$ cat config.mk
export PLATFORM = asap7
export DESIGN_NAME = keyscan
export DESIGN_NICKNAME = d
export VERILOG_FILES = /design/src/rtl/keyscan.sv
export SDC_FILE = /design/constraint.sdc
export NUM_CORES = 1
export LEC_CHECK = 0
export BUFFER_PORTS_ARGS = -buffer_cell BUFx3_ASAP7_75t_R
export CAP_MARGIN = 10
export CORE_ASPECT_RATIO = 2
export CORE_MARGIN = 1
export CORE_UTILIZATION = 42
export CORNER = WC
export DETAILED_ROUTE_END_ITERATION = 10
export PLACE_DENSITY = 0.71
export SETUP_SLACK_MARGIN = 15.0
export SYNTH_ARGS = -nofsm -noshare
export SYNTH_HDL_FRONTEND = slang
export SYNTH_SLANG_ARGS = --single-unit
$ cat constraint.sdc
# times in ps, capacitances in fF
create_clock -name clock -period 1222 [get_ports clock]
set_clock_uncertainty 20 [all_clocks]
set_input_delay 183.3 -clock clock [delete_from_list [all_inputs] [get_ports clock]]
set_output_delay 183.3 -clock clock [all_outputs]
set_load 3 [all_outputs]
$ cat src/rtl/keyscan.sv
// 4x4 keypad matrix scanner with full-image debounce and key-press pulse.
// Define KEYSCAN_REPEAT_EN to add auto-repeat pulses on key_press while keys are held.
module keyscan #(
    parameter int unsigned SCAN_DIV     = 16,
    parameter int unsigned DEBOUNCE     = 3,
    parameter int unsigned REPEAT_SCANS = 64
) (
    input  logic        clock,
    input  logic        reset,
    input  logic [3:0]  row_in,
    output logic [3:0]  col_out,
    output logic [15:0] keys,
    output logic        key_press,
    output logic        scan_tick
);

    localparam int unsigned CntW = $clog2(SCAN_DIV);
    localparam int unsigned StW  = $clog2(DEBOUNCE + 1);
    localparam logic [CntW-1:0] CntLast = CntW'(SCAN_DIV - 1);
    localparam logic [StW-1:0]  StFull  = StW'(DEBOUNCE);

    if (SCAN_DIV < 4 || DEBOUNCE < 1 || REPEAT_SCANS < 1) begin : g_bad_param
        $error("keyscan: parameter below minimum");
    end

    logic [3:0]      sync1_q, row_sync_q;
    logic [CntW-1:0] cnt_q, cnt_d;
    logic [1:0]      col_q, col_d;
    logic [15:0]     raw_q, raw_d;
    logic [15:0]     cand_q, cand_d;
    logic [15:0]     keys_q, keys_d;
    logic [StW-1:0]  stable_q, stable_d;
    logic            press_q, press_d;
    logic            dwell_end;

    always_comb begin
        cnt_d     = cnt_q + 1'b1;
        col_d     = col_q;
        raw_d     = raw_q;
        cand_d    = cand_q;
        stable_d  = stable_q;
        keys_d    = keys_q;
        dwell_end = (cnt_q == CntLast);
        scan_tick = dwell_end && (col_q == 2'd3);

        // Sample at the end of the dwell so the pins and synchronizer have settled.
        if (dwell_end) begin
            cnt_d                     = '0;
            col_d                     = col_q + 2'd1;
            raw_d[{col_q, 2'b00} +: 4] = ~row_sync_q;
        end

        // raw_d already holds the column-3 bits, so it is the completed image.
        if (scan_tick) begin
            if (raw_d != cand_q) begin
                cand_d   = raw_d;
                stable_d = StW'(1);
            end else if (stable_q != StFull) begin
                stable_d = stable_q + 1'b1;
            end
            if (stable_d == StFull) begin
                keys_d = cand_d;
            end
        end

        press_d = |(keys_d & ~keys_q);
    end

    always_ff @(posedge clock or posedge reset) begin
        if (reset) begin
            sync1_q    <= 4'hF;
            row_sync_q <= 4'hF;
            cnt_q      <= '0;
            col_q      <= 2'd0;
            raw_q      <= '0;
            cand_q     <= '0;
            stable_q   <= '0;
            keys_q     <= '0;
            press_q    <= 1'b0;
        end else begin
            sync1_q    <= row_in;
            row_sync_q <= sync1_q;
            cnt_q      <= cnt_d;
            col_q      <= col_d;
            raw_q      <= raw_d;
            cand_q     <= cand_d;
            stable_q   <= stable_d;
            keys_q     <= keys_d;
            press_q    <= press_d;
        end
    end

    assign col_out = ~(4'b0001 << col_q);
    assign keys    = keys_q;

`ifdef KEYSCAN_REPEAT_EN
    localparam int unsigned RepW = $clog2(REPEAT_SCANS + 1);
    localparam logic [RepW-1:0] RepLast = RepW'(REPEAT_SCANS - 1);

    logic [RepW-1:0] rep_q, rep_d;
    logic            rep_fire;

    // Counts completed scans while keys is nonzero and not about to change.
    always_comb begin
        rep_d    = rep_q;
        rep_fire = 1'b0;
        if ((keys_d != keys_q) || (keys_q == '0)) begin
            rep_d = '0;
        end else if (scan_tick) begin
            if (rep_q == RepLast) begin
                rep_fire = 1'b1;
                rep_d    = '0;
            end else begin
                rep_d = rep_q + 1'b1;
            end
        end
    end

    always_ff @(posedge clock or posedge reset) begin
        if (reset) begin
            rep_q <= '0;
        end else begin
            rep_q <= rep_d;
        end
    end

    assign key_press = press_q | rep_fire;
`else
    assign key_press = press_q;
`endif

endmodule
Word level (Yosys, flattened, before mapping)

Cells that the tools add are included.

Add/subtract/negate cells: 4
Eq/ne operators: 5
Shift operators: 3
Muxes and demuxes: 9
Bitwise operators: 4
Reduce and logical (&&, ||, !) cells: 2

Operator list:

| kind                                                  | count |
|---|---|
| two-way mux 16 bit                                    | 4 |
| bitwise AND 16 bit                                    | 1 |
| bitwise mux 16 bit                                    | 1 |
| inequality test 16 bit                                | 1 |
| NOT 16 bit                                            | 1 |
| OR reduction 16 bit                                   | 1 |
| variable shift 4 x 6 -> 16 bit (first input constant) | 1 |
| indexed part select 4 x 6 -> 16 bit                   | 1 |
| NOT 4 bit                                             | 2 |
| two-way mux 2 bit                                     | 3 |
| negation 4 -> 6 bit                                   | 1 |
| adder 2 x 1 -> 2 bit (second input constant)          | 2 |
| adder 4 x 1 -> 4 bit (second input constant)          | 1 |
| equality test 2 bit (second input constant)           | 2 |
| equality test 4 bit (second input constant)           | 1 |
| two-way mux 4 bit                                     | 1 |
| << shifter 1 x 2 -> 4 bit (first input constant)      | 1 |
| inequality test 2 bit (second input constant)         | 1 |
| logical AND 1 bit                                     | 1 |

Flip-flop bits (word level): 65
Input port bits: 6
Output and inout bits: 22
Logic and storage cells: 36

Depth between registers and ports, before layout

Gate-level depths: netlist of the first run.

Depth after elaboration: 12
Depth in mapped cells: 11
Depth with buffers taken out: 8

Worst setup path after synthesis of the first run

Ideal clock, no wire load.

Path type: reg2reg
Start: reg cnt_q[0]
End: reg keys_q[4], in the netlist keys[4]
Arrival time: 620.7 ps
Slack: 547.0 ps
Stages on the path, launching flop included: 11
Cell sequence: DFFASRHQNx1 -> OR5x1 -> BUFx6f -> OA211x2 -> OR3x1 -> OR4x1 -> OR5x1 -> BUFx6f -> NOR3x2 -> BUFx3 -> OA21x2

Cells in the longest elaborated chain, start to end: 8

RTL lines:

| element                  | line | RTL |
|---|---|---|
| start: declaration       | 27   | `logic [CntW-1:0] cnt_q, cnt_d;` |
| start signal: assignment | 83   | `cnt_q <= cnt_d;` |
| equality test 4 bit (*)  | 43   | `dwell_end = (cnt_q == CntLast);` |
| two-way mux 16 bit       | 47   | `if (dwell_end) begin` |
| inequality test 16 bit   | 55   | `if (raw_d != cand_q) begin` |
| two-way mux 2 bit        | 55   |  |
| two-way mux 2 bit        | 54   | `if (scan_tick) begin` |
| equality test 2 bit      | 61   | `if (stable_d == StFull) begin` |
| two-way mux 16 bit       | 61   |  |
| two-way mux 16 bit (*)   | 54   |  |
| end signal: assignment   | 88   | `keys_q <= keys_d;` |
| end: declaration         | 31   | `logic [15:0] keys_q, keys_d;` |

Every way passes the cells marked *; elsewhere a longest branch is shown, timed or not. The select of a mux whose other input is x is not followed.
A chain may end at the register's enable or synchronous reset.

Final worst setup path of the first run

Start: reg col_q[0]
End: reg keys_q[8], in the netlist keys[8]

Cells in the longest elaborated chain, start to end: 10

RTL lines:

| element                                                                                      | line | RTL |
|---|---|---|
| start: declaration                                                                           | 28   | `logic [1:0] col_q, col_d;` |
| start signal: assignment                                                                     | 84   | `col_q <= col_d;` |
| negation 4 -> 6 bit                                                                          | 50   | `raw_d[{col_q, 2'b00} +: 4] = ~row_sync_q;` |
| indexed part select 4 x 6 -> 16 bit / variable shift 4 x 6 -> 16 bit (equally long branches) | 50   |  |
| bitwise mux 16 bit                                                                           | 50   |  |
| two-way mux 16 bit                                                                           | 47   |  |
| inequality test 16 bit                                                                       | 55   |  |
| two-way mux 2 bit                                                                            | 55   |  |
| two-way mux 2 bit                                                                            | 54   |  |
| equality test 2 bit                                                                          | 61   |  |
| two-way mux 16 bit                                                                           | 61   |  |
| two-way mux 16 bit (*)                                                                       | 54   |  |

Marked as above.

==> flow_summary.ini, run 1 <==
[cts]
clock_tree.buffer_depth = 2
cts.sinks = 65
tritoncts = built
postCtsHoldBufs = 0
cts.clk_slew.worst_paths_ps = 19
insertion_delay_ps = 94
cts_root_buf = BUFx4
cts_setup_buffers = 0
cts_buffers = 9
post_cts_resized = 0
cts_max_level = 3

[critical_path]
path_max_fanout = 21
cp.required_ps = 1263
crit_type = register to register
worstSetupEndpointType = register
crit-reg2reg-launch = col_q[0]
rr_worst_depth = 9
arrival_ps = 947
cp-start-kind = register
r2r_end = keys[8]
r2r_slack_ps = 316

[power_and_ir_drop]
p_clk_share_pct = 57.7
powerDensity_mw_per_mm2 = 1435
leakage_nw = 728.1
p_sw_share_pct = 24.50
switchingPower_mw = 0.02318
ir_drop_mv = 0.7444
intPower_mw = 0.07071
comb_power_share_pct = 7.3
power.share.sequential_pct = 35.0

[finish]
diodes = 0
nets = 488
fill_cells = 685
final_util_pct = 49.91
drive_above_1_share_pct = 31.01
final_cell_mix = DFFASRHQNx1, TIEHIx1, INVx1
syn_to_final_growth_pct = 17.21

[sta]
finalHoldViolations = 0
relSlewSlack_pct = 32.65
tightestPinTransition_ps = 215.5
final.period_utilization_pct = 74.18
finalCriticalPeriod_ps = 906.5
setup_viol_count_final = 0
fin_ws_ps = 315.5
rsz0062_at_grt = false
slew_violations = 0
setup_tns_ps = 0
fmax_ghz = 1.103

[global_route]
grt_overflow_total = 0
grt_pass1_wl_mm = 1.925
grt_use_total_pct = 8.401
first_global_vias = 3700
grt_max_degree = 43

[routing]
vias_per_cell = 6.608
m4_wirelength_um = 68
routedWlPerCell_um = 2.049
wl_m2_um = 371
vias = 4011
dr_wl_m3_um = 775
wl_mm = 1.244
drt_iter0_drc = 34
drc = 0
drtPass1Iterations = 3
drtAntennaViolNets = 0

[floorplan]
die_h_um = 18.37
die_w_um = 10.18
die_area_sq_um = 187.0
num_rows = 60
core_sq_um = 132.1
start_util_pct = 42.58
io_pins = 28

[placed_design]
pre_cts_ws_ps = 328.2
portBuffers = 27
gp_congestion = 0.5645
dp_hpwl_um = 959.4

[worst_hold_path]
min_to = row_sync_q[3]
worstHoldStart = sync1_q[3]
hold_class = register to register
holdPathStages = 1

[logic_synthesis]
ys_seq_area_share_pct = 43.81
synth_seq_cells = 65
netlist-cell-type-count = 36
synth_warnings = 1
avgSynthCellArea_sq_um = 0.1399
synthCells = 402
syn_area_sq_um = 56.25

[outcome]
status = complete, no violations

[run]
drv_cap = 0
## layer usage
metal	global-route usage, %	up-vias	share of wire, %
M1	-	1486	-
M2	14.85	2301	30
M3	20.90	195	62
M4	1.963	29	5.5
M5	2.301	0	2.3
M6	0	0	0
M7	0	-	0
## worst max-delay path by stage
stage / start / to / slack, ps / cells past startpoint
2_1_floorplan: cnt_q[0] / keys[4] / 547 / 10
3_3_place_gp: col_q[0] / keys[8] / 345 / 9
3_5_place_dp: col_q[0] / keys[8] / 328 / 9
4_1_cts: col_q[0] / keys[5] / 322 / 9
5_1_grt: col_q[0] / keys[2] / 287 / 9
6_report: col_q[0] / keys[8] / 316 / 9
## flip-flops by register name, indices dropped and copies added (netlist names)
register    count
keys           16
col_q           2
key_press       1
cand_q         16
cnt_q           4
raw_q          16
row_sync_q      4
stable_q        2
sync1_q         4
## critical path, cell delays in order (launching register included)
cell and delay, ps:
DFFASRHQNx1 142, OR5x1 87, OR2x2 81, INVx1 62
BUFx2 96, AOI21x1 31, OR5x1 73, OR4x1 133
NOR3x2 79, OA21x2 55
## per-stage QoR
step | hold slack, ps | cells | area [sq um] | power (mW)
2_1_floorplan | 47.23 | 466 | 59.05 | 0.03948
6_report | 47.21 | 607 | 65.93 | 0.09462
3_5_place_dp | 47.64 | 591 | 63.09 | 0.04051
5_1_grt | 48.38 | 607 | 65.93 | 0.09702
4_1_cts | 47.47 | 607 | 65.93 | 0.09514
3_3_place_gp | 47.27 | 591 | 63.09 | 0.04044
## logic make-up (layout without fill, tap and decap cells)
group | count (synthesis) | in the layout | share of synthesized area [%]
other | 1 | 65 | 0.07776
xor gates and xnor gates | 10 | 10 | 2.851
DFF | 65 | 65 | 43.81
AOI/OAI and AO/OA | 104 | 104 | 21.51
buffers and inverters | 84 | 105 | 8.346
and+or+nand+nor | 138 | 138 | 23.41
## cells in the mapped netlist (all sizes together)
cell type,number,area [sq um]
NOR2,13,1.137
AOI21,8,0.9331
AND5,7,0.8165
AO221,2,0.2916
INV,58,2.552
OA211,10,1.166
OAI21,8,0.9331
OA21,45,4.593
NAND3,1,0.1604
AO32,1,0.1166
DFFASRHQN,65,24.64
OA33,1,0.1458
AND3,11,0.9623
XOR2,2,0.3208
OR4,23,2.347
TIEHI,1,0.04374
AND2,21,1.837
OR5,5,0.5832
XNOR2,8,1.283
OA22,1,0.1458
AOI211,6,1.050
OR2,10,0.8748
AO21,10,0.8748
BUF,26,2.143
NAND2,21,1.837
NOR3,2,0.4520
AND4,4,0.4082
AOI22,2,0.2916
AO211,2,0.4666
OR3,20,1.750
OA222,1,0.1750
AO22,7,0.9185
## final cells by class
type	instances	area, sq um	area share [%]
Tap cell	120	3.499	5.307
Timing Repair Buffer	31	2.654	4.025
Tie cell	65	2.843	4.312
Inverter	58	2.581	3.914
Sequential cell	65	24.64	37.37
Multi-Input combinational cell	252	26.87	40.76
Clock buffer	16	2.843	4.312
## power groups by stage
stage	registers (mW)	clock network [mW]	logic, mW
after floorplan	0.0333	0	0.00618
after global placement	0.0337	0	0.00670
after detailed placement	0.0338	0	0.00676
after CTS	0.0331	0.0552	0.00678
after global routing	0.0332	0.0566	0.00722
final	0.0331	0.0546	0.00686
Power figures use the tool's default switching activity.
==> inputs of run 2 (changes only) <==
--- a/config.mk
+++ b/config.mk
@@ -5,6 +5,7 @@
 export SDC_FILE = /design/constraint.sdc
 export NUM_CORES = 1
 export LEC_CHECK = 0
+export ABC_AREA = 1
 export BUFFER_PORTS_ARGS = -buffer_cell BUFx3_ASAP7_75t_R
 export CAP_MARGIN = 10
 export CORE_ASPECT_RATIO = 2
@@ -12,7 +13,7 @@
 export CORE_UTILIZATION = 42
 export CORNER = WC
 export DETAILED_ROUTE_END_ITERATION = 10
-export PLACE_DENSITY = 0.71
+export PLACE_DENSITY = 0.73
 export SETUP_SLACK_MARGIN = 15.0
 export SYNTH_ARGS = -nofsm -noshare
 export SYNTH_HDL_FRONTEND = slang
==> constraint.sdc (replaced) <==
# times in ps, capacitances in fF
create_clock -name clock -period 830 [get_ports clock]
set_clock_uncertainty 20 [all_clocks]
set_input_delay 124.5 -clock clock [delete_from_list [all_inputs] [get_ports clock]]
set_output_delay 124.5 -clock clock [all_outputs]
set_load 3 [all_outputs]
==> flow_summary.ini, run 2 <==
[routing]
drt_iter0_drc = 50
routedWlPerCell_um = 1.713
vias_per_cell = 5.672
drc = 0
drtAntennaViolNets = 0
wl_mm = 1.112
drtPass1Iterations = 3
vias = 3681

[sta]
finalCriticalPeriod_ps = 761.9
rsz0062_at_grt = false
setup_viol_count_final = 0
tightestPinTransition_ps = 213.4
relSlewSlack_pct = 33.31
setup_tns_ps = 0
final.period_utilization_pct = 91.80
finalHoldViolations = 0
fin_ws_ps = 68.06
slew_violations = 0
fmax_ghz = 1.312
whs_ps = 8.483

[critical_path]
crit-reg2reg-launch = cnt_q[0]
setup.worst_path.start = cnt_q[0]
r2r_slack_ps = 68
arrival_ps = 806
cp.required_ps = 874
worstSetupEndpointType = register
crit_type = register to register
r2r_end = key_press
crit_end = key_press
rr_worst_depth = 15
path_max_fanout = 20
cp-start-kind = register

[logic_synthesis]
synth_area_leaders = DFFASRHQNx1, NOR3x1, NOR2x1
synth_seq_cells = 65
ys_top_cells_by_count = INVx1, NOR2x1, DFFASRHQNx1
netlist-cell-type-count = 29
synthArstFlopShare_pct = 100.0
synthFlopType = DFFASRHQNx1
ys_seq_area_share_pct = 40.46
synth.most_common_cell = INVx1
yosysTopAreaCell = DFFASRHQNx1
synth_top_area_share_pct = 40.46
avgSynthCellArea_sq_um = 0.1397
synthCells = 436
syn_area_sq_um = 60.90
synth_warnings = 1

[cts]
clock_tree.buffer_depth = 2
cts_buffers = 9
tritoncts = built
cts.clk_slew.worst_paths_ps = 31
cts.sinks = 65
insertion_delay_ps = 92
cts_max_level = 3
cts_root_buf = BUFx4

[placed_design]
dp_hpwl_um = 903.8
portBuffers = 27
pre_cts_ws_ps = 69.44
gp_congestion = 0.5581

[global_route]
grt_use_total_pct = 7.304
grt_overflow_total = 0
grt_max_degree = 35
grt_pass1_wl_mm = 1.815
first_global_vias = 3778

[floorplan]
die_area_sq_um = 200.1
io_pins = 28
die_h_um = 19.03
num_rows = 62
start_util_pct = 42.91
core_sq_um = 141.9
die_w_um = 10.51

[finish]
final_cell_mix = INVx1, NOR2x1, DFFASRHQNx1, TIEHIx1, NOR3x1
syn_to_final_growth_pct = 14.48
final_util_pct = 49.13
drive_above_1_share_pct = 15.62
final_common_cell = INVx1
diodes = 0
nets = 526

[power_and_ir_drop]
ir_drop_mv = 0.8873
leakage_nw = 666.3
powerDensity_mw_per_mm2 = 1718

[worst_hold_path]
holdPathStages = 1
hold_class = input pin to register

[run]
drv_cap = 0

[outcome]
status = complete, no violations
==> run 2: cell types whose count changed in the layout (fill, tap and decap cells not counted), sizes merged, moves of 16 or more <==
cell / before / now
NOR2: 13 / 74
NOR3: 2 / 45
OA21: 45 / 2
AOI21: 8 / 32
INV: 58 / 82
AO21: 10 / 33
OR4: 23 / 0
OAI21: 8 / 28
OR3: 20 / 0
AND2: 21 / 5
==> run 2: through the flow <==
stage	area (sq um)	cells	power [mW]
floorplan	63.70	500	0.05798
global placement	67.48	631	0.05938
detailed placement	67.48	631	0.05950
CTS	69.58	647	0.1202
global route	69.72	649	0.1239
finish	69.72	649	0.1198
==> run 2: worst min path at each step <==
stage                    start             to  slack (ps)
floorplan           sync1_q[0]  row_sync_q[0]          47
global placement    sync1_q[1]  row_sync_q[1]          47
detailed placement  sync1_q[2]  row_sync_q[2]          48
CTS                  row_in[0]     sync1_q[0]           5
global route         row_in[1]     sync1_q[1]           1
finish               row_in[2]     sync1_q[2]           8
==> run 2: where the power goes <==
part           total (mW)  leakage, nW  internal [mW]  switching [mW]
Clock              0.0614         37.5         0.0366          0.0248
Combinational      0.0103          494        0.00270         0.00714
Sequential         0.0481          135         0.0468         0.00110
==> run 2: kinds of logic (layout without fill, tap and decap cells) <==
kind of cell	count (synthesis)	after routing	share of synthesized area [%]
and+or+nand+nor	154	154	29.11
DFF	65	65	40.46
buffers and inverters	109	134	10.82
AOI/OAI and AO/OA	103	103	18.48
xor gates and xnor gates	4	4	1.053
other	1	65	0.07182
==> run 2: repair_timing <==
| action | in CTS | in global routing |
|---|---|---|
| setup buffers | 0 | 0 |
| hold buffers | 0 | 2 |
| resized for setup | 0 | 0 |
| hold endpoints to repair | 0 | 2 |
==> run 2: routing by layer <==
metal	wire, um	GRT usage, %
M7	0	0
M2	322	11.70
M5	50	3.297
M3	696	17.97
M4	43	1.986
M6	0	0
==> run 2: final cells by class <==
cell class | count | area, sq um
fillers | 740 | 72.20
multi-input cells | 261 | 29.63
flip-flops and latches | 65 | 24.64
inverters | 82 | 3.820
well taps | 124 | 3.616
repair buffers | 36 | 3.076
tie cells | 65 | 2.843
clock buffers | 16 | 2.100
==> run 2: critical path, cell delays in order (launching register included) <==
cell and delay, ps:
DFFASRHQNx1 111, NOR2x2 47, NAND2x2 79, BUFx5 93
NOR3x1 48, OAI21x1 28, NAND2x1 27, NOR2x1 23
NAND2x1 17, NOR2x1 33, NAND3x2 64, NOR3x1 32
NOR2x1 27, NAND2x1 29, NOR2x1 21, NAND2x1 21
==> inputs of run 3 (changes only) <==
--- a/config.mk
+++ b/config.mk
@@ -10,10 +10,11 @@
 export CAP_MARGIN = 10
 export CORE_ASPECT_RATIO = 2
 export CORE_MARGIN = 1
-export CORE_UTILIZATION = 42
+export CORE_UTILIZATION = 25
 export CORNER = WC
 export DETAILED_ROUTE_END_ITERATION = 10
-export PLACE_DENSITY = 0.73
+export PLACE_DENSITY = 0.53
+export RECOVER_POWER = 50
 export SETUP_SLACK_MARGIN = 15.0
 export SYNTH_ARGS = -nofsm -noshare
 export SYNTH_HDL_FRONTEND = slang
==> flow_summary.ini, run 3 (synthesis gave the netlist of run 2 again) <==
[outcome]
status = finished with violations
violations = slew limit

[sta]
fin_ws_ps = 57.44
setup_tns_ps = 0
fmax_ghz = 1.294
finalCriticalPeriod_ps = 772.6
rsz0062_at_grt = false
finalHoldViolations = 0
final.period_utilization_pct = 93.08
relSlewSlack_pct = -60.51
setup_viol_count_final = 0
slew_violations = 36
tightestPinTransition_ps = 513.6

[cts]
cts_buffers = 9
post_cts_resized = 0
cts_max_level = 3
cts_root_buf = BUFx8
postCtsHoldBufs = 0
tritoncts = built
clock_tree.buffer_depth = 2
cts.sinks = 65
cts_setup_buffers = 0
cts.clk_slew.worst_paths_ps = 22
insertion_delay_ps = 78

[global_route]
grt_use_total_pct = 5.253
grt_pass1_wl_mm = 1.985
grt_overflow_total = 0
grt_max_degree = 36
first_global_vias = 3746

[critical_path]
path_max_fanout = 19
arrival_ps = 822
cp.required_ps = 879
crit_type = register to register
cp-start-kind = register
crit-reg2reg-launch = cnt_q[0]
rr_worst_depth = 14
critPathMaxStageDelay_ps = 102
crit_path_top_delay_cell = DFFASRHQNx1
setup.worst_path.start = cnt_q[0]
critical_path_buf_inv_count = 1
r2r_end = key_press
cpLargestDelayFamily = simple AND/OR/NAND/NOR gates
path_common_cell = NOR2x1
r2r_slack_ps = 57
worstSetupEndpointType = register
worstPathCellList = NOR2x1, NAND2x2, BUFx6f, NOR3x1, OAI21x1, AOI22x1, NAND2x2, NOR2x2, NAND3x2, NOR3x1, NOR2x1, NAND2x1, NOR2x1, NAND2x1

[routing]
drtPass1Iterations = 3
vias = 3761
wl_mm = 1.253
drc = 0
drtAntennaViolNets = 0
vias_per_cell = 5.491
drt_iter0_drc = 28
routedWlPerCell_um = 1.829

[floorplan]
core_sq_um = 239.7
io_pins = 28
die_w_um = 13.04
die_h_um = 24.07
die_area_sq_um = 313.8
start_util_pct = 25.40
num_rows = 81

[worst_hold_path]
holdPathStages = 1
hold_class = input pin to register
min_to = sync1_q[2]
worstHoldStart = row_in[2]

[finish]
diodes = 0
final_cell_mix = INVx1, NOR2x1, DFFASRHQNx1, TIEHIx1, NOR3x1
syn_to_final_growth_pct = 16.66
drive_above_1_share_pct = 14.91
final_common_cell = INVx1
nets = 524

[placed_design]
dp_hpwl_mm = 1.020
gp_congestion = 0.5969
portBuffers = 27
pre_cts_ws_ps = 80.12

[power_and_ir_drop]
powerDensity_mw_per_mm2 = 1818
leakage_nw = 674.6
ir_drop_mv = 1.022

[run]
drv_cap = 0
## run 3: cell types whose count changed in the layout (fill, tap and decap cells not counted)
| cell | previous run | this run |
|---|---|---|
| BUFx8 | 4 | 12 |
| BUFx6f | 0 | 2 |
| BUFx5 | 1 | 0 |
| INVx1 | 74 | 75 |
| BUFx4 | 9 | 0 |
| BUFx3 | 28 | 23 |
| BUFx10 | 2 | 1 |
| NOR2x1 | 68 | 69 |
| BUFx2 | 8 | 11 |
| NOR2x2 | 6 | 5 |
## run 3: stage by stage
step	hold slack, ps	area, sq um	util [%]	instances	total power [mW]
after floorplan	47.23	63.70	-	500	0.05798
after global placement	48.14	68.69	28.65	669	0.05959
after CTS	20.02	71.21	29.70	685	0.1308
after detailed placement	48.25	68.69	28.65	669	0.05968
after global routing	19.82	71.05	29.64	685	0.1341
final	26.74	71.05	29.64	685	0.1292
## run 3: per-layer routing
layer | part of all wire (%) | vias to the layer above | routed length, um | global-route usage, %
M2 | 30 | 2159 | 381 | 8.563
M4 | 4.0 | 39 | 50 | 1.381
M5 | 6.5 | 0 | 81 | 3.165
M6 | 0 | 0 | 0 | 0
M1 | - | 1463 | - | -
M7 | 0 | - | 0 | 0
M3 | 59 | 100 | 739 | 12.20
## run 3: final cells by class
| type | count | area (sq um) |
|---|---|---|
| Tie cell | 65 | 2.843 |
| Sequential cell | 65 | 24.64 |
| Fill cell | 1116 | 168.7 |
| Clock inverter | 1 | 0.07290 |
| Inverter | 82 | 3.791 |
| Multi-Input combinational cell | 261 | 29.57 |
| Clock buffer | 15 | 2.449 |
| Tap cell | 162 | 4.724 |
| Timing Repair Buffer | 34 | 2.960 |
## run 3: power by group
group          switching [mW]  internal, mW  leakage (nW)
Clock                  0.0264        0.0442          46.8
Combinational         0.00715       0.00250           493
Sequential            0.00115        0.0471           135
## run 3: worst max-delay path by stage
stage	endpoint	slack, ps	cells after the start
2_1_floorplan	key_press	188	16
3_3_place_gp	key_press	98	14
3_5_place_dp	key_press	80	14
4_1_cts	key_press	76	14
5_1_grt	key_press	32	14
6_report	key_press	57	14
